**config.mk**
```make
export PLATFORM = asap7
export DESIGN_NAME = dmem_wait_ctrl
export DESIGN_NICKNAME = d
export VERILOG_FILES = /design/src/rtl/dmem_wait_ctrl_pkg.sv /design/src/rtl/dmem_wait_cnt.sv /design/src/rtl/dmem_wait_ctrl.sv
export SDC_FILE = /design/constraint.sdc
export NUM_CORES = 1
export LEC_CHECK = 0
export ABC_AREA = 1
export BUFFER_PORTS_ARGS = -buffer_cell BUFx2_ASAP7_75t_R
export CAP_MARGIN = 10
export CORE_MARGIN = 1
export CORE_UTILIZATION = 44
export CORNER = TC
export DETAILED_ROUTE_END_ITERATION = 8
export PLACE_DENSITY = 0.83
export SKIP_CTS_REPAIR_TIMING = 1
export SLEW_MARGIN = 10
export SYNTH_ARGS = -nofsm -noshare
export SYNTH_HDL_FRONTEND = slang
export SYNTH_SLANG_ARGS = --single-unit
```
**constraint.sdc**
```tcl
# times in ps, capacitances in fF
create_clock -name clk -period 223 [get_ports clk]
set_input_delay 33.45 -clock clk [delete_from_list [all_inputs] [get_ports clk]]
set_output_delay 33.45 -clock clk [all_outputs]
set_load 2 [all_outputs]
```
**src/rtl/dmem_wait_ctrl_pkg.sv**
```systemverilog
// rtl/dmem_wait_ctrl_pkg.sv - shared FSM encoding, counter width and defaults for dmem_wait_ctrl
package dmem_wait_ctrl_pkg;

  // Width of the access / drain down-counters (WAIT_STATES up to 15).
  localparam int CNT_W               = 4;
  localparam int DEFAULT_WAIT_STATES = 2;

  typedef enum logic [1:0] {
    ST_IDLE = 2'd0,
    ST_BUSY = 2'd1,
    ST_DONE = 2'd2
  } state_e;

  // Loads always fetch the full word; stores use the requested lanes.
  function automatic logic [3:0] access_lanes(input logic is_load, input logic [3:0] be);
    return is_load ? 4'hF : be;
  endfunction

endpackage

```
**src/rtl/dmem_wait_cnt.sv**
```systemverilog
// rtl/dmem_wait_cnt.sv - loadable 4-bit down-counter with zero flag
// Ports:
//   clk        system clock, rising edge
//   rst_n      asynchronous active-low reset (count cleared)
//   load_i     load load_val_i (has priority over dec_i)
//   load_val_i value to load
//   dec_i      decrement by one; holds at zero, never wraps
//   zero_o     1 when the count is zero
module dmem_wait_cnt
  import dmem_wait_ctrl_pkg::*;
(
  input  logic             clk,
  input  logic             rst_n,
  input  logic             load_i,
  input  logic [CNT_W-1:0] load_val_i,
  input  logic             dec_i,
  output logic             zero_o
);

  logic [CNT_W-1:0] cnt_q, cnt_d;

  always_comb begin
    cnt_d = cnt_q;
    if (load_i) begin
      cnt_d = load_val_i;
    end else if (dec_i && (cnt_q != '0)) begin
      cnt_d = cnt_q - CNT_W'(1);
    end
  end

  always_ff @(posedge clk or negedge rst_n) begin
    if (!rst_n) begin
      cnt_q <= '0;
    end else begin
      cnt_q <= cnt_d;
    end
  end

  assign zero_o = (cnt_q == '0);

endmodule

```
**src/rtl/dmem_wait_ctrl.sv**
```systemverilog
// rtl/dmem_wait_ctrl.sv - MEM-stage data-memory responder driving a fixed-latency RAM and the dmem_wait stall
// Optional feature macro: DMEM_WBUF_EN (one-entry posted write buffer).
// Ports:
//   clk, rst              clock (rising edge), asynchronous active-low reset
//   enable                global run enable; gates new launches only
//   MemRead, MemWrite     level requests from MEM stage (MemRead wins if both set)
//   Address, WriteData    request byte address and store data
//   ByteEn                store byte lanes
//   ReadData              load result, valid in the cycle dmem_wait falls, held until next load
//   dmem_wait             pipeline freeze, combinational from the request in IDLE
//   ram_cs, ram_we        RAM select / write strobe, registered, held for the whole access
//   ram_addr, ram_wdata   registered address / store data
//   ram_be                registered lanes (4'hF for loads)
//   ram_rdata             RAM read data, sampled at the end of the last BUSY cycle
module dmem_wait_ctrl
  import dmem_wait_ctrl_pkg::*;
#(
  parameter int WAIT_STATES = DEFAULT_WAIT_STATES,
  parameter int AW          = 32
) (
  input  logic          clk,
  input  logic          rst,
  input  logic          enable,
  input  logic          MemRead,
  input  logic          MemWrite,
  input  logic [AW-1:0] Address,
  input  logic [31:0]   WriteData,
  input  logic [3:0]    ByteEn,
  output logic [31:0]   ReadData,
  output logic          dmem_wait,
  output logic          ram_cs,
  output logic          ram_we,
  output logic [AW-1:0] ram_addr,
  output logic [31:0]   ram_wdata,
  output logic [3:0]    ram_be,
  input  logic [31:0]   ram_rdata
);

  localparam logic [CNT_W-1:0] LAUNCH_CNT = CNT_W'(WAIT_STATES - 1);

  state_e        state_q, state_d;
  logic          ram_cs_q, ram_cs_d;
  logic          ram_we_q, ram_we_d;
  logic [AW-1:0] ram_addr_q, ram_addr_d;
  logic [31:0]   ram_wdata_q, ram_wdata_d;
  logic [3:0]    ram_be_q, ram_be_d;
  logic [31:0]   rdata_q, rdata_d;

  logic req;
  logic launch;      // start a stalling access this cycle
  logic post;        // accept a store into the write buffer this cycle
  logic capture;     // last BUSY cycle of a load
  logic cnt_zero;
  logic wb_busy;     // write buffer is draining
  logic drain_done;  // last drain cycle

  // Gating with rst keeps dmem_wait low while reset is held, even with a request pending.
  assign req = rst & enable & (MemRead | MemWrite);

  always_comb begin
    state_d   = state_q;
    dmem_wait = 1'b0;
    launch    = 1'b0;
    post      = 1'b0;
    capture   = 1'b0;
    case (state_q)
      ST_IDLE: begin
        if (req) begin
          if (wb_busy) begin
            dmem_wait = 1'b1;
`ifdef DMEM_WBUF_EN
          end else if (!MemRead) begin
            post = 1'b1;
`endif
          end else begin
            dmem_wait = 1'b1;
            launch    = 1'b1;
            state_d   = ST_BUSY;
          end
        end
      end
      ST_BUSY: begin
        dmem_wait = 1'b1;
        if (cnt_zero) begin
          capture = ~ram_we_q;
          state_d = ST_DONE;
        end
      end
      // The request still held by the finishing instruction is ignored here.
      ST_DONE: state_d = ST_IDLE;
      default: state_d = ST_IDLE;
    endcase
  end

  dmem_wait_cnt u_access_cnt (
    .clk        (clk),
    .rst_n      (rst),
    .load_i     (launch),
    .load_val_i (LAUNCH_CNT),
    .dec_i      (state_q == ST_BUSY),
    .zero_o     (cnt_zero)
  );

`ifdef DMEM_WBUF_EN
  // Drain runs WAIT_STATES+1 cycles after the post: counts WAIT_STATES..0.
  localparam logic [CNT_W-1:0] DRAIN_CNT = CNT_W'(WAIT_STATES);

  logic wb_busy_q, wb_busy_d;
  logic drain_zero;

  assign wb_busy    = wb_busy_q;
  assign drain_done = wb_busy_q & drain_zero;

  always_comb begin
    wb_busy_d = wb_busy_q;
    if (post) begin
      wb_busy_d = 1'b1;
    end else if (drain_done) begin
      wb_busy_d = 1'b0;
    end
  end

  always_ff @(posedge clk or negedge rst) begin
    if (!rst) begin
      wb_busy_q <= 1'b0;
    end else begin
      wb_busy_q <= wb_busy_d;
    end
  end

  dmem_wait_cnt u_drain_cnt (
    .clk        (clk),
    .rst_n      (rst),
    .load_i     (post),
    .load_val_i (DRAIN_CNT),
    .dec_i      (wb_busy_q),
    .zero_o     (drain_zero)
  );
`else
  assign wb_busy    = 1'b0;
  assign drain_done = 1'b0;
`endif

  // RAM side: raised at the launch edge, dropped at the edge leaving DONE (or end of drain),
  // so the select covers the BUSY cycles plus the DONE cycle.
  always_comb begin
    ram_cs_d    = ram_cs_q;
    ram_we_d    = ram_we_q;
    ram_addr_d  = ram_addr_q;
    ram_wdata_d = ram_wdata_q;
    ram_be_d    = ram_be_q;
    rdata_d     = rdata_q;
    if (launch || post) begin
      ram_cs_d    = 1'b1;
      ram_we_d    = ~MemRead;
      ram_addr_d  = Address;
      ram_wdata_d = WriteData;
      ram_be_d    = access_lanes(MemRead, ByteEn);
    end else if ((state_q == ST_DONE) || drain_done) begin
      ram_cs_d = 1'b0;
      ram_we_d = 1'b0;
    end
    if (capture) begin
      rdata_d = ram_rdata;
    end
  end

  always_ff @(posedge clk or negedge rst) begin
    if (!rst) begin
      state_q     <= ST_IDLE;
      ram_cs_q    <= 1'b0;
      ram_we_q    <= 1'b0;
      ram_addr_q  <= '0;
      ram_wdata_q <= '0;
      ram_be_q    <= '0;
      rdata_q     <= '0;
    end else begin
      state_q     <= state_d;
      ram_cs_q    <= ram_cs_d;
      ram_we_q    <= ram_we_d;
      ram_addr_q  <= ram_addr_d;
      ram_wdata_q <= ram_wdata_d;
      ram_be_q    <= ram_be_d;
      rdata_q     <= rdata_d;
    end
  end

  assign ram_cs    = ram_cs_q;
  assign ram_we    = ram_we_q;
  assign ram_addr  = ram_addr_q;
  assign ram_wdata = ram_wdata_q;
  assign ram_be    = ram_be_q;
  assign ReadData  = rdata_q;

endmodule

```
**asap7_excerpts/config.mk**
```make
# Excerpt of asap7/config.mk
# A value set with ?= is a default, which the design's own settings replace.
export DONT_USE_CELLS          = *x1p*_ASAP7* *xp*_ASAP7*
export DONT_USE_CELLS          += SDF* ICG*
export PLACE_DENSITY ?= 0.60
export MIN_ROUTING_LAYER       ?= M2
export MIN_CLK_ROUTING_LAYER   ?= M4
export MAX_ROUTING_LAYER       ?= M7
```
**asap7_excerpts/tech.lef**
```lef
# Excerpt of asap7/lef/asap7_tech_1x_201209.lef
LAYER M1
  TYPE ROUTING ;
  DIRECTION VERTICAL ;
  PITCH 0.036 ;
  WIDTH 0.018 ;
END M1
LAYER M2
  TYPE ROUTING ;
  DIRECTION HORIZONTAL ;
  WIDTH 0.018 ;
  PITCH 0.045 0.036 ;
END M2
LAYER M3
  TYPE ROUTING ;
  DIRECTION VERTICAL ;
  PITCH 0.036 ;
  WIDTH 0.018 ;
END M3
LAYER M4
  TYPE ROUTING ;
  DIRECTION HORIZONTAL ;
  PITCH 0.048 ;
  WIDTH 0.024 ;
END M4
LAYER M5
  TYPE ROUTING ;
  DIRECTION VERTICAL ;
  PITCH 0.048 ;
  WIDTH 0.024 ;
END M5
LAYER M6
  TYPE ROUTING ;
  DIRECTION HORIZONTAL ;
  PITCH 0.064 ;
  WIDTH 0.032 ;
END M6
LAYER M7
  TYPE ROUTING ;
  DIRECTION VERTICAL ;
  PITCH 0.064 ;
  WIDTH 0.032 ;
  TYPE ROUTING ;
  DIRECTION VERTICAL ;
END M7
# Excerpt of asap7/lef/asap7sc7p5t_28_R_1x_220121a.lef
SITE asap7sc7p5t
  CLASS CORE ;
  SIZE 0.054 BY 0.270 ;
END asap7sc7p5t
```
**asap7_excerpts/setRC.tcl**
```tcl
# Excerpt of asap7/setRC.tcl
# kohm/um and fF/um, for estimates until the routed wires are extracted.
set_layer_rc -layer M2 -resistance 4.62311E-02 -capacitance 1.84542E-01
set_layer_rc -layer M3 -resistance 3.63251E-02 -capacitance 1.53955E-01
set_layer_rc -layer M4 -resistance 2.03083E-02 -capacitance 1.89434E-01
set_layer_rc -layer M5 -resistance 1.93005E-02 -capacitance 1.71593E-01
set_layer_rc -layer M6 -resistance 1.18619E-02 -capacitance 1.76146E-01
set_layer_rc -layer M7 -resistance 1.25311E-02 -capacitance 1.47030E-01
set_wire_rc -signal -resistance 3.23151E-02 -capacitance 1.73323E-01
set_wire_rc -clock -resistance 5.13971E-02 -capacitance 1.44549E-01
```
**asap7_excerpts/cells.lib**
```liberty
/* An excerpt, not the whole library; the values are those that the flow read. It holds, for a
   selection of cell families, the type with the most instances after synthesis of run 1. It also
   covers part of the worst setup path after layout of run 1. Some of that path's arcs have their
   delay table, with only the index points near the path's slews and loads. Units and nominal
   conditions, the same in each file, are given once. Everything else is left out. */
/* asap7/lib/NLDM/asap7sc7p5t_INVBUF_RVT_TT_nldm_220122.lib.gz */
library (asap7sc7p5t_INVBUF_RVT_TT_nldm_211120) {
  delay_model : table_lookup;
  capacitive_load_unit (1,ff);
  leakage_power_unit : "1pW";
  time_unit : "1ps";
  voltage_unit : "1V";
  input_threshold_pct_fall : 50;
  input_threshold_pct_rise : 50;
  nom_temperature : 25;
  nom_voltage : 0.7;
  output_threshold_pct_fall : 50;
  output_threshold_pct_rise : 50;
  slew_lower_threshold_pct_fall : 10;
  slew_lower_threshold_pct_rise : 10;
  slew_upper_threshold_pct_fall : 90;
  slew_upper_threshold_pct_rise : 90;
  operating_conditions (PVT_0P7V_25C) {
    process : 1;
    temperature : 25;
    voltage : 0.7;
  }
  lu_table_template (delay_template_7x7_x1) {
    variable_1 : input_net_transition;
    variable_2 : total_output_net_capacitance;
  }
  cell (BUFx3_ASAP7_75t_R) {
    area : 0.08748;
    pin (Y) {
      direction : output;
      function : "A";
      timing () {
        related_pin : "A";
        timing_sense : positive_unate;
        timing_type : combinational;
        cell_fall (delay_template_7x7_x1) {
          index_1 ("10, 20, 40");
          index_2 ("1.44, 2.88, 5.76, 11.52");
          values ( \
            "18.3329, 20.5664, 24.3236, 30.9962", \
            "22.0225, 24.2364, 27.9728, 34.4761", \
            "28.2286, 30.5576, 34.4179, 41.1153" \
          );
        }
      }
    }
    pin (A) {
      direction : input;
      capacitance : 0.62959;
      rise_capacitance : 0.62959;
      fall_capacitance : 0.629566;
    }
  }
  cell (INVx1_ASAP7_75t_R) {
    area : 0.04374;
    leakage_power () {
      value : 51.1588;
    }
    pin (Y) {
      direction : output;
      function : "!A";
      timing () {
        related_pin : "A";
        timing_sense : negative_unate;
        timing_type : combinational;
        cell_fall (delay_template_7x7_x1) {
          index_1 ("10, 20, 40, 80");
          index_2 ("0.72, 1.44, 2.88, 5.76");
          values ( \
            "7.71302, 10.1596, 14.8368, 24.1492", \
            "10.1061, 13.3743, 18.4017, 27.697", \
            "13.269, 17.8226, 24.5832, 35.049", \
            "17.3575, 23.7179, 33.1966, 47.1425" \
          );
        }
      }
    }
    pin (A) {
      direction : input;
      capacitance : 0.619928;
      rise_capacitance : 0.619928;
      fall_capacitance : 0.619647;
    }
  }
}
/* asap7/lib/NLDM/asap7sc7p5t_OA_RVT_TT_nldm_211120.lib.gz */
library (asap7sc7p5t_OA_RVT_TT_nldm_211120) {
  cell (OAI21x1_ASAP7_75t_R) {
    area : 0.11664;
    leakage_power () {
      value : 140.085;
    }
    pin (Y) {
      direction : output;
      function : "(!A1 * !A2) + (!B)";
    }
    pin (A1) {
      direction : input;
      capacitance : 1.1124;
      rise_capacitance : 1.1124;
      fall_capacitance : 1.09705;
    }
    pin (A2) {
      direction : input;
      capacitance : 0.952497;
      rise_capacitance : 0.952497;
      fall_capacitance : 0.952422;
    }
    pin (B) {
      direction : input;
      capacitance : 1.25069;
      rise_capacitance : 1.24855;
      fall_capacitance : 1.25069;
    }
  }
}
/* asap7/lib/NLDM/asap7sc7p5t_SEQ_RVT_TT_nldm_220123.lib */
library (asap7sc7p5t_SEQ_RVT_TT_nldm_220123) {
  lu_table_template (delay_template_7x7) {
    variable_1 : input_net_transition;
    variable_2 : total_output_net_capacitance;
  }
  cell (DFFASRHQNx1_ASAP7_75t_R) {
    area : 0.37908;
    leakage_power () {
      value : 288.555;
    }
    pin (QN) {
      direction : output;
      function : "IQN";
      timing () {
        related_pin : "CLK";
        timing_sense : non_unate;
        timing_type : rising_edge;
        cell_fall (delay_template_7x7) {
          index_1 ("20, 40");
          index_2 ("2.88, 5.76, 11.52");
          values ( \
            "72.3062, 85.7377, 107.359", \
            "77.9739, 91.4094, 113.046" \
          );
        }
      }
    }
    pin (CLK) {
      direction : input;
      capacitance : 0.462899;
      rise_capacitance : 0.462899;
      fall_capacitance : 0.461096;
    }
    pin (D) {
      direction : input;
      capacitance : 0.561679;
      rise_capacitance : 0.561679;
      fall_capacitance : 0.558755;
    }
    pin (RESETN) {
      direction : input;
      capacitance : 0.73979;
      rise_capacitance : 0.73979;
      fall_capacitance : 0.737324;
    }
    pin (SETN) {
      direction : input;
      capacitance : 1.07945;
      rise_capacitance : 1.07724;
      fall_capacitance : 1.07945;
    }
    ff (IQN,IQNN) {
      clear : "!SETN";
      clocked_on : "CLK";
      next_state : "!D";
      preset : "!RESETN";
    }
  }
}
/* asap7/lib/NLDM/asap7sc7p5t_SIMPLE_RVT_TT_nldm_211120.lib.gz */
library (asap7sc7p5t_SIMPLE_RVT_TT_nldm_211120) {
  lu_table_template (delay_template_7x7_x1) {
    variable_1 : input_net_transition;
    variable_2 : total_output_net_capacitance;
  }
  cell (NAND2x1_ASAP7_75t_R) {
    area : 0.08748;
    leakage_power () {
      value : 91.2355;
    }
    pin (Y) {
      direction : output;
      function : "(!A) + (!B)";
      timing () {
        related_pin : "A";
        timing_sense : negative_unate;
        timing_type : combinational;
        cell_rise (delay_template_7x7_x1) {
          index_1 ("40, 80");
          index_2 ("0.72, 1.44, 2.88, 5.76");
          values ( \
            "21.3315, 25.3203, 32.1452, 43.7216", \
            "29.1912, 34.8475, 43.9521, 58.3469" \
          );
        }
      }
    }
    pin (A) {
      direction : input;
      capacitance : 0.990183;
      rise_capacitance : 0.990183;
      fall_capacitance : 0.953971;
    }
    pin (B) {
      direction : input;
      capacitance : 0.990331;
      rise_capacitance : 0.988843;
      fall_capacitance : 0.990331;
    }
  }
  cell (NOR2x1_ASAP7_75t_R) {
    area : 0.08748;
    leakage_power () {
      value : 82.0628;
    }
    pin (Y) {
      direction : output;
      function : "(!A * !B)";
    }
    pin (A) {
      direction : input;
      capacitance : 1.00136;
      rise_capacitance : 0.963743;
      fall_capacitance : 1.00136;
    }
    pin (B) {
      direction : input;
      capacitance : 1.01718;
      rise_capacitance : 1.01718;
      fall_capacitance : 1.01471;
    }
  }
}
```
[Yosys cells after proc, flatten, opt, wreduce, memory -nomap -nowiden]
Cells that the tools add are included.
Word-level totals
  bits in registers: 108
  input port bits: 105
  output and inout bits: 103
  logic and storage cells: 39
Operators by class
  $add $sub $neg: 1
  eq/ne operators: 4
  mux-type cells: 14
  bitwise logic cells: 5
  reduce and logical (&&, ||, !) cells: 7
Operators with widths (number)
  2-to-1 mux 4 bit: 3
  2-to-1 mux 1 bit: 7
  zero test 4 bit: 1
  2-to-1 mux 2 bit: 2
  inequality test 2 bit (second input constant): 2
  case mux 2 bit (2 select lines): 1
  nonzero test 2 bit: 2
  nonzero test 4 bit: 1
  subtractor 4 x 1 -> 4 bit (second input constant): 1
  AND 1 bit: 2
  == test 2 x 1 -> 1 bit (second input constant): 1
  == test 2 bit (second input constant): 1
  zero test 2 bit: 1
  NOT 1 bit: 2
  case mux 1 bit (2 select lines): 1
  AND reduction 2 bit: 1
  logical AND 1 bit: 1
  OR 1 bit: 1

[Longest topological paths before layout]
Gate-level depths: netlist of run 1.
  depth after elaboration: 5
  mapped depth: 7
  gate-level depth less buffers: 5

[Cells and area by module]
From an unflattened synthesis of run 1, not the netlist that was laid out.
Unflattened totals
  cells, all modules: 498
  area, all modules: 78.849 um^2
By module, submodules not included
  dmem_wait_ctrl: instances 1, cells an instance 463, area each 74.227 um^2, sequential area each 39.424 um^2
  dmem_wait_cnt: instances 1, cells an instance 35, area each 4.622 um^2, sequential area each 1.516 um^2

[Worst setup path before layout of run 1]
No wires, ideal clock.
  path kind: reg2reg
  start point: register state_q[0]
  end point: register ram_addr_q[0] (netlist: ram_addr[0])
  library setup time: 26.9 ps
  data arrival time: 198.5 ps
  required time: 196.1 ps
  slack: -2.4 ps
  cell stages (with the launch flop): 6
  path buffers: 2
  clock period less this slack: 225.4 ps
  cell sequence: DFFASRHQNx1 > NAND2x1 > NOR3x2 > BUFx6f > BUFx3 > OAI21x1
Between the ends
  longest elaborated chain between the ends: 2
Ends and longest elaborated chain
  from (decl): line dmem_wait_ctrl.sv:41  | state_e state_q, state_d;
  from (signal assigned): line dmem_wait_ctrl.sv:178  | state_q <= state_d;
  zero test 2 bit: line dmem_wait_ctrl.sv:66  | case (state_q)
  2-to-1 mux 1 bit: line dmem_wait_ctrl.sv:66
  to (signal assigned): line dmem_wait_ctrl.sv:181  | ram_addr_q <= ram_addr_d;
  to (decl): line dmem_wait_ctrl.sv:44  | logic [AW-1:0] ram_addr_q, ram_addr_d;
Every way passes these cells.
A chain may end at the register's enable or synchronous reset.

[Worst setup path in the final report of run 1]
  start point: register state_q[0]
  end point: output port dmem_wait
Between the ends
  longest elaborated chain between the ends: 2
  elaborated cells on any way between the ends: 3
  classes of those cells: eq/ne: 1; mux: 1; reduce/logical: 1
Ends and longest elaborated chain
  == test 2 x 1 -> 1 bit or zero test 2 bit (tied branches): line dmem_wait_ctrl.sv:66
  case mux 1 bit (2 select lines) *: line dmem_wait_ctrl.sv:66
  to (decl): line dmem_wait_ctrl.sv:30  | output logic dmem_wait,
Mark *: on every way between the ends. The rest lies on a longest branch, timed or not.

[Use of the excerpt's cells after synthesis of run 1]
Instances and area
  INVx1: number 141, total area 6.167 um^2
  DFFASRHQNx1: number 108, total area 40.941 um^2
  OAI21x1: number 75, total area 8.748 um^2
  NAND2x1: number 75, total area 6.561 um^2
  NOR2x1: number 38, total area 3.324 um^2
  BUFx3: number 19, total area 1.662 um^2
  other types (16): number 92, total area 9.535 um^2
  all cells: number 548, total area 76.939 um^2

[Cell delays on the worst setup path of the routed design of run 1]
Loads are pin plus wire capacitance. Wire resistance can move a delay away from a plain table lookup.
Launch
  path kind: reg2out
  clock arrival at the launching flip-flop: 65.8 ps
Arc by arc
  DFFASRHQNx1: pins CLK to QN, edge in and out rise to fall, wire delay to the input 0.0 ps, input slew 29.1 ps, load capacitance 3.11 fF, arc delay 75.9 ps, arrival at the output 141.7 ps
  NAND2x1: pins A to Y, edge in and out fall to rise, wire delay to the input 0.2 ps, input slew 40.1 ps, load capacitance 1.73 fF, arc delay 26.7 ps, arrival at the output 168.6 ps
  INVx1: pins A to Y, edge in and out rise to fall, wire delay to the input 0.1 ps, input slew 28.2 ps, load capacitance 2.09 fF, arc delay 17.6 ps, arrival at the output 186.4 ps
  NAND2x1: pins B to Y, edge in and out fall to rise, wire delay to the input 0.3 ps, input slew 21.1 ps, load capacitance 1.78 fF, arc delay 18.4 ps, arrival at the output 205.1 ps
  NAND2x1: pins A to Y, edge in and out rise to fall, wire delay to the input 0.1 ps, input slew 24.6 ps, load capacitance 0.75 fF, arc delay 11.3 ps, arrival at the output 216.6 ps
  BUFx3: pins A to Y, edge in and out fall to fall, wire delay to the input 0.1 ps, input slew 10.2 ps, load capacitance 2.91 fF, arc delay 20.4 ps, arrival at the output 237.1 ps
End of the path
  data arrival time: 237.7 ps
  required time: 189.5 ps
  slack: -48.1 ps

==> results_dict.tcl, run 1 <==
set metrics [dict create \
    place_inst 953 \
    finalNetCount 1165 \
    crit_required_ps 190 \
    die_y_um 15.2 \
    io_buffer_count 207 \
    wire_per_inst_um 1.81 \
    synth_largest_area_cell "DFFASRHQNx1" \
    max_stage_delay_ps 76 \
    grt_max_degree 109 \
    clkTransAtPathRegs_ps 29 \
    fin_crit_sh_pct 122 \
    syn2layout_area_growth_pct 58.9 \
    final-setup-viol-count 99 \
    numCtsBuffers 9 \
    ir_drop_uv 8200 \
    die_width_um 15.2 \
    internal_power_mw 1.89 \
    dpl.hpwl_um 1220 \
    p_clk_share_pct 10.0 \
    clock-sinks 108 \
    cp.arrival_ps 238 \
    multi_input_area_um2 28.8 \
    syn_inst 548 \
    die_area_um2 232 \
    clock_path_buffers 2 \
    cts_tree "built" \
    pwr-share-seq_pct 37.1 \
    vias_per_cell 5.82 \
    min_path_type "primary input to asynchronous set/reset pin" \
    final_core_util_pct 71.6 \
    critical_path.most_common_cell "NAND2x1" \
    synth_top_area_share_pct 53.2 \
    fin_ws_ps -48.1 \
    core_um2 171 \
    vias 6757 \
    slowest_stage "DFFASRHQNx1" \
    drt_first_pass_iters 4 \
    cts_root_buf "BUFx4" \
    relSlewSlack_pct 38.8 \
    hold_viol 0 \
    layout_min_cycle_time_ps 271 \
    syn-cell-area_um2 76.9 \
    num_antenna_cells 0 \
    grt-ovfl-total 0 \
    totalWireLength_um 2100 \
    swShare_pct 39.6 \
    finalSetupTns_ps -1789 \
    yosys-top-cells-area "DFFASRHQNx1 53%, OAI21x1 11%, NAND2x1 8.5%" \
    ff_latch_area_um2 40.9 \
    worst_slew_pin_slew_ps 196 \
    leakagePower_nw 98.3 \
    worst-setup-path-type "register to output pin" \
    synth-seq-cells 108 \
    maxCapViolCount 0 \
    comb_power_share_pct 52.9 \
    drc 0 \
    finalMaxSlewViolations 0 \
    instances_no_fill 1161 \
    grt_pass1_wl_um 2510 \
    fillers 767 \
    fmax_ghz 3.69 \
    initial_core_util_pct 45.1 \
    core.rowCount 48 \
    clk_latency_ps 67 \
    yosysWarnings 1 \
    endpoint_kind "output pin" \
    synth.distinct_cells 22 \
    cp_cell_sequence "NAND2x1 -> INVx1 -> NAND2x1 -> NAND2x1 -> BUFx3" \
    drive_above_1_share_pct 48.3 \
    postRouteAntennaNets 0 \
    critPathMaxFanout 3 \
    grt_pass1_vias 5234 \
    boundaryPins 208 \
    gp_congestion 0.575 \
    fin_skew_ps 5.05 \
    powerDensity_mw_per_mm2 25500 \
    track_usage_pct 8.49 \
    power.total_mw 3.12 \
    violations "setup timing" \
    rsz0062_at_grt "true" \
    drt_iter0_drc 145 \
    power_switching_mw 1.24 \
    syn_avg_cell_area_um2 0.140 \
    seq_area_frac_synth_pct 53.2 \
    status "finished with violations" \
    htreeDepth 3 \
    start_kind "register" \
]
-- cells in the mapped netlist (all sizes together) --
| master | instances |
|---|---|
| AND2 | 1 |
| NAND2 | 76 |
| INV | 142 |
| OAI21 | 75 |
| AOI21 | 1 |
| NOR2 | 41 |
| AND3 | 33 |
| NOR3 | 1 |
| TIEHI | 1 |
| XOR2 | 1 |
| NAND3 | 2 |
| AO21 | 3 |
| AOI211 | 1 |
| DFFASRHQN | 108 |
| BUF | 28 |
| OR3 | 1 |
| OA21 | 33 |
-- cell type report --
| cell class | instances | share of cell area (%) |
|---|---|---|
| repair buffers | 422 | 30.2 |
| clock inverters | 2 | 0.167 |
| clock buffers | 14 | 1.24 |
| inverters | 142 | 5.13 |
| tie cells | 108 | 3.86 |
| flip-flops and latches | 108 | 33.5 |
| multi-input cells | 269 | 23.6 |
| well taps | 96 | 2.29 |
-- power by group through the flow --
stage	Combinational [mW]	Clock (mW)	Sequential, mW
2_1_floorplan	0.903	0	1.15
3_3_place_gp	1.34	0	1.17
3_5_place_dp	1.35	0	1.17
4_1_cts	1.35	0.317	1.15
5_1_grt	1.72	0.332	1.18
6_report	1.65	0.312	1.16
-- critical path: cells and delay by family (launching register included) --
kind,cells,cell delay (ps)
flip-flops,1,76
AND/OR/NAND/NOR,3,56
buffers and inverters,2,38
-- state kept, by name (all words and copies together) (netlist names) --
signal,flops
ram_cs,1
ReadData,32
ram_wdata,32
u_access_cnt.cnt_q,4
ram_we,1
ram_be,4
state_q,2
ram_addr,32
-- cell usage in the layout, fill, tap and decap left out --
cell,n
BUFx16f,4
NOR3x2,1
NOR2x1,34
OAI21x1,75
BUFx4,10
AND3x1,33
BUFx3,19
BUFx6f,23
AOI211x1,1
INVx2,4
AOI21x1,1
BUFx24,1
NAND2x2,29
INVx5,2
BUFx8,1
BUFx2,362
AO21x1,3
BUFx10,1
NAND3x1,2
OR3x1,1
NOR2x2,7
INVx1,138
AND2x2,1
OA21x2,33
BUFx12f,15
DFFASRHQNx1,108
XOR2x2,1
NAND2x1,47
TIEHIx1,108
-- cells by family (layout without fill, tap and decap cells) --
| kind of cell | after synthesis | in the layout | share of synthesized area [%] |
|---|---|---|---|
| XOR/XNOR | 1 | 1 | 0.208 |
| AO/OA/AOI/OAI | 113 | 113 | 16.5 |
| buffers and inverters | 170 | 580 | 11.7 |
| flip-flops | 108 | 108 | 53.2 |
| other | 1 | 108 | 0.0569 |
| AND/OR/NAND/NOR | 155 | 155 | 18.4 |
-- path summary, 6_finish.rpt --
kind / startpoint / to / slack (ps) / depth (start not counted)
hold / removal: rst / u_access_cnt.cnt_q[2] / 0.09 / 2
setup / recovery: state_q[0] / dmem_wait / -48 / 5
min in group clk: ram_rdata[3] / ReadData[3] / 3 / 4
setup reg to reg: state_q[0] / ram_addr[30] / -31 / 7
hold reg to reg: ram_addr[11] / ram_addr[11] / 55 / 1
max in group asynchronous: rst / ram_addr[8] / 165 / 2
-- routing by layer --
| layer | up-vias | routed length, um | GRT usage [%] |
|---|---|---|---|
| M7 | - | 0 | 0 |
| M6 | 0 | 0 | 0 |
| M5 | 0 | 155 | 5.17 |
| M2 | 3562 | 666 | 18.1 |
| M4 | 162 | 219 | 3.50 |
| M3 | 491 | 1060 | 15.5 |
| M1 | 2542 | - | - |
-- through the flow --
step	cell area [um^2]	hold slack, ps	setup WS [ps]
after floorplan	81.6	12.3	-2.44
after global placement	99.7	56.0	-1.14
after detailed placement	99.7	56.4	-4.26
after CTS	101	-20.3	-60.0
after global routing	122	-3.21	-61.4
final	122	0.0895	-48.1
No activity file was read; power rests on OpenSTA's default activity.
==> inputs of run 2 (changes only) <==
- RECOVER_POWER: default -> 50
- SKIP_CTS_REPAIR_TIMING: 1 -> default
==> results_dict.tcl, run 2 (synthesis gave the netlist of run 1 again) <==
set metrics [dict create \
    status "finished with violations" \
    violations "hold timing, setup timing" \
    clock_path_buffers 2 \
    gp_congestion 0.575 \
    io_buffer_count 207 \
    instances_no_fill 1145 \
    core.rowCount 48 \
    crit_required_ps 190 \
    design_area_um2 121 \
    drc 0 \
    fillers 759 \
    powerDensity_mw_per_mm2 25500 \
    drive_above_1_share_pct 48.3 \
    hold_viol 1 \
    track_usage_pct 10.8 \
    holdWs_ps -2.96 \
    placed_area_um2 99.7 \
    place_inst 953 \
    fmax_ghz 3.79 \
    vias_per_cell 5.81 \
    maxCapViolCount 0 \
    finalSetupTns_ps -1154 \
    grt_pass1_vias 6514 \
    die_y_um 15.2 \
    die_area_um2 232 \
    num_antenna_cells 0 \
    vias 6655 \
    cp.arrival_ps 230 \
    final_core_util_pct 71.1 \
    clk_latency_ps 66 \
    layout_min_cycle_time_ps 264 \
    multi_input_area_um2 29.4 \
    wl_m4_um 212 \
    grt-ovfl-total 0 \
    power.total_mw 3.09 \
    wl_m2_um 661 \
    endpoint_kind "output pin" \
    min_path_type "primary input to asynchronous set/reset pin" \
    dr_wl_m3_um 1050 \
    fin_skew_ps 4.44 \
    clock-sinks 108 \
    ir_drop_uv 8050 \
    postRouteAntennaNets 0 \
    clkTransAtPathRegs_ps 30 \
    numCtsBuffers 9 \
    critPathMaxFanout 3 \
    final-setup-viol-count 105 \
    finalMaxSlewViolations 0 \
    fin_crit_sh_pct 118 \
    die_width_um 15.2 \
    syn2layout_area_growth_pct 57.7 \
    finalNetCount 1149 \
    boundaryPins 208 \
    drt_first_pass_iters 4 \
    cts_root_buf "BUFx4" \
    leakagePower_nw 97.3 \
    ff_latch_area_um2 40.9 \
    mostFrequentLayoutCells "347 x BUFx2, 138 x INVx1, 108 x DFFASRHQNx1, 108 x TIEHIx1, 75 x OAI21x1" \
    grt_pass1_wl_um 3180 \
    layout_commonest_cell "BUFx2" \
    worst-setup-path-type "register to output pin" \
    fin_ws_ps -40.9 \
    rsz0062_at_grt "true" \
    relSlewSlack_pct 34.0 \
    worst_slew_pin_slew_ps 211 \
    totalWireLength_um 2070 \
    cts_tree "built" \
    drt_iter0_drc 158 \
    dpl.hpwl_um 1220 \
    core_um2 171 \
    start_kind "register" \
    wire_per_inst_um 1.81 \
    htreeDepth 3 \
    grt_max_degree 109 \
    initial_core_util_pct 45.1 \
]
==> run 2: cell types whose count changed in the layout (fill, tap and decap cells not counted) <==
cell     before  now
BUFx2       362  347
NAND2x1      47   36
NAND2x2      29   40
BUFx6f       23   17
BUFx3        19   23
BUFx12f      15   17
NOR2x1       34   36
NOR2x2        7    5
BUFx16f       4    3
BUFx4        10    9
BUFx4f        0    1
==> run 2: final timing paths <==
| check | start | to | slack (ps) | cells past startpoint |
|---|---|---|---|---|
| worst min-delay path | rst | u_access_cnt.cnt_q[2] | -3 | 2 |
| worst max register to register | state_q[0] | ram_addr[27] | -22 | 6 |
| worst min register to register | ram_wdata[15] | ram_wdata[15] | 55 | 1 |
| max in group asynchronous | rst | ram_be[3] | 161 | 2 |
| min in group clk | ram_rdata[0] | ReadData[0] | 3 | 4 |
| worst max-delay path | state_q[0] | dmem_wait | -41 | 5 |
==> run 2: layout make-up <==
class,count,area share (%)
clock buffers,14,1.25
clock inverters,2,0.168
inverters,142,5.17
multi-input cells,269,24.2
flip-flops and latches,108,33.7
well taps,96,2.31
tie cells,108,3.89
repair buffers,406,29.3
==> run 2: repair_timing <==
| item | in CTS | in global routing |
|---|---|---|
| hold endpoints to repair | 69 | 5 |
| pin swaps | 21 | 19 |
| hold buffers | 136 | 5 |
| setup buffers | 14 | 5 |
| cloned | 15 | 7 |
| resized for setup | 68 | 48 |
| endpoints found under the setup margin | 62 | 106 |
==> run 2: stage by stage <==
step           setup WS, ps  hold WS [ps]
6_report              -40.9         -2.96
5_1_grt               -52.2         0.146
4_1_cts               -45.6        0.0940
3_5_place_dp          -4.26          56.4
3_3_place_gp          -1.14          56.0
2_1_floorplan         -2.44          12.3
==> run 2: routing by layer <==
layer  vias to the layer above  track usage [%]  share of wire, %
M7                           -                0                 0
M6                           0                0                 0
M5                           0             5.20               7.1
M4                         160             3.23                10
M3                         468             22.5                51
M2                        3517             22.2                32
M1                        2510                -                 -
==> run 2: worst max-delay path, stage by stage (launching register included) <==
cell and delay (ps):
DFFASRHQNx1 76, NAND2x1 22, INVx1 15, NAND2x1 17, NAND2x1 12, BUFx3 21
==> run 2: power by group <==
part | leakage (nW) | switching [mW] | internal (mW)
sequential | 19.1 | 0.205 | 0.952
combinational | 76.1 | 0.839 | 0.782
clock | 2.08 | 0.188 | 0.126
==> inputs of run 3 (changes only) <==
- CTS_BUF_LIST: default -> BUFx8_ASAP7_75t_R
==> results_dict.tcl, run 3 (synthesis gave the netlist of run 1 again) <==
set metrics [dict create \
    status "finished with violations" \
    violations "setup timing" \
    core.rowCount 48 \
    instances_no_fill 1067 \
    die_area_um2 232 \
    cts_tree "built" \
    gp_congestion 0.575 \
    cp.arrival_ps 216 \
    crit_required_ps 190 \
    r2r_end "ram_addr[17]" \
    clock-sinks 108 \
    vias_per_cell 5.82 \
    min_path_type "primary input to asynchronous set/reset pin" \
    die_width_um 15.2 \
    track_usage_pct 10.0 \
    ir_drop_uv 8160 \
    boundaryPins 208 \
    ff_latch_area_um2 40.9 \
    cp_cell_sequence "NAND2x1 -> INVx1 -> NAND2x1 -> NAND2x1 -> BUFx3" \
    final-setup-viol-count 102 \
    fmax_ghz 4.00 \
    wire_per_inst_um 1.82 \
    reg2regPathDepth 7 \
    fin_crit_sh_pct 112 \
    layout_commonest_cell "BUFx2" \
    fin_ws_ps -26.8 \
    fillers 807 \
    internal_power_mw 1.87 \
    dr_wl_m3_um 956 \
    multi_input_area_um2 30.5 \
    holdWs_ps 8.67 \
    vias 6208 \
    drt_iter0_drc 141 \
    p_clk_share_pct 11.4 \
    finalNetCount 1071 \
    r2r-start "state_q[0]" \
    leakagePower_nw 93.3 \
    core_um2 171 \
    comb_power_share_pct 51.1 \
    maxCapViolCount 0 \
    dpl.hpwl_um 1220 \
    pwr-share-seq_pct 37.5 \
    critical_path.most_common_cell "NAND2x1" \
    clkTransAtPathRegs_ps 19 \
    swShare_pct 39.6 \
    drt_first_pass_iters 4 \
    layout_min_cycle_time_ps 250 \
    clk_latency_ps 55 \
    rsz0062_at_grt "true" \
    io_buffer_count 207 \
    syn2layout_area_growth_pct 52.1 \
    cp_top_family "flip-flops" \
    grt-ovfl-total 0 \
    relSlewSlack_pct 33.6 \
    endpoint_kind "output pin" \
    cts_root_buf "BUFx8" \
    critPathMaxFanout 3 \
    htreeDepth 3 \
    worst_slew_pin_slew_ps 212 \
    drc 0 \
    grt_max_degree 109 \
    fin_skew_ps 3.71 \
    mostFrequentLayoutCells "273 x BUFx2, 141 x INVx1, 108 x DFFASRHQNx1, 108 x TIEHIx1, 75 x OAI21x1" \
    grt_pass1_wl_um 2960 \
    die_y_um 15.2 \
    grt_pass1_vias 6018 \
    hold_viol 0 \
    numCtsBuffers 9 \
    start_kind "register" \
    wl_m2_um 655 \
    worst-setup-path-type "register to output pin" \
    drive_above_1_share_pct 45.8 \
    finalMaxSlewViolations 0 \
    initial_core_util_pct 45.1 \
    wl_m4_um 192 \
    max_stage_delay_ps 73 \
    final_core_util_pct 68.5 \
    slowest_stage "DFFASRHQNx1" \
    r2r_setup_slack_ps -22 \
    postRouteAntennaNets 0 \
    timing.critical_path.buf_inv 2 \
    clock_path_buffers 2 \
    place_inst 953 \
    num_antenna_cells 0 \
    powerDensity_mw_per_mm2 26500 \
    totalWireLength_um 1950 \
    power_switching_mw 1.23 \
]
[run 3: changes by cell type in the layout (fill, tap and decap cells not counted), sizes merged]
cell	previous run	this run
BUF	420	338
INV	144	148
[run 3: metrics by stage]
step           power (mW)  setup WS (ps)  TNS (ps)  cell area (um^2)
5_1_grt              3.21          -35.8     -1657               117
2_1_floorplan        2.05          -2.44      -146              81.6
4_1_cts              3.00          -29.8      -405               113
3_5_place_dp         2.52          -4.26     -43.5              99.7
6_report             3.10          -26.8      -970               117
3_3_place_gp         2.50          -1.14     -2.01              99.7
[run 3: worst max path at each step]
stage	slack, ps	depth (start not counted)	start	to
2_1_floorplan	-2	5	state_q[0]	ram_addr[0]
3_3_place_gp	-1	5	state_q[0]	u_access_cnt.cnt_q[0]
3_5_place_dp	-4	4	state_q[1]	ram_wdata[18]
4_1_cts	-30	5	state_q[0]	dmem_wait
5_1_grt	-36	5	state_q[0]	dmem_wait
6_report	-27	5	state_q[0]	dmem_wait
[run 3: what timing repair did]
action	4_1_cts	5_1_grt
hold endpoints to repair	68	0
gates resized for setup	60	67
hold buffers	68	0
setup buffers	9	2
setup endpoints to repair	40	105
gates cloned	11	10
pin swaps	9	22
[run 3: power groups by stage]
stage | Clock (mW) | Combinational (mW) | Sequential (mW)
2_1_floorplan | 0 | 0.903 | 1.15
3_3_place_gp | 0 | 1.34 | 1.17
3_5_place_dp | 0 | 1.35 | 1.17
4_1_cts | 0.359 | 1.48 | 1.16
5_1_grt | 0.374 | 1.66 | 1.18
6_report | 0.354 | 1.58 | 1.16
[run 3: cell type report]
| cell class | instances | area share [%] |
|---|---|---|
| multi-input cells | 269 | 26.0 |
| repair buffers | 328 | 25.3 |
| clock buffers | 10 | 1.50 |
| tie cells | 108 | 4.04 |
| flip-flops and latches | 108 | 35.0 |
| inverters | 142 | 5.36 |
| well taps | 96 | 2.39 |
| clock inverters | 6 | 0.336 |
[run 3: per-layer routing]
layer	global-route usage, %	vias up
M1	-	2354
M2	21.5	3301
M3	20.2	415
M4	3.42	136
M5	4.33	2
M6	0	0
M7	0	-
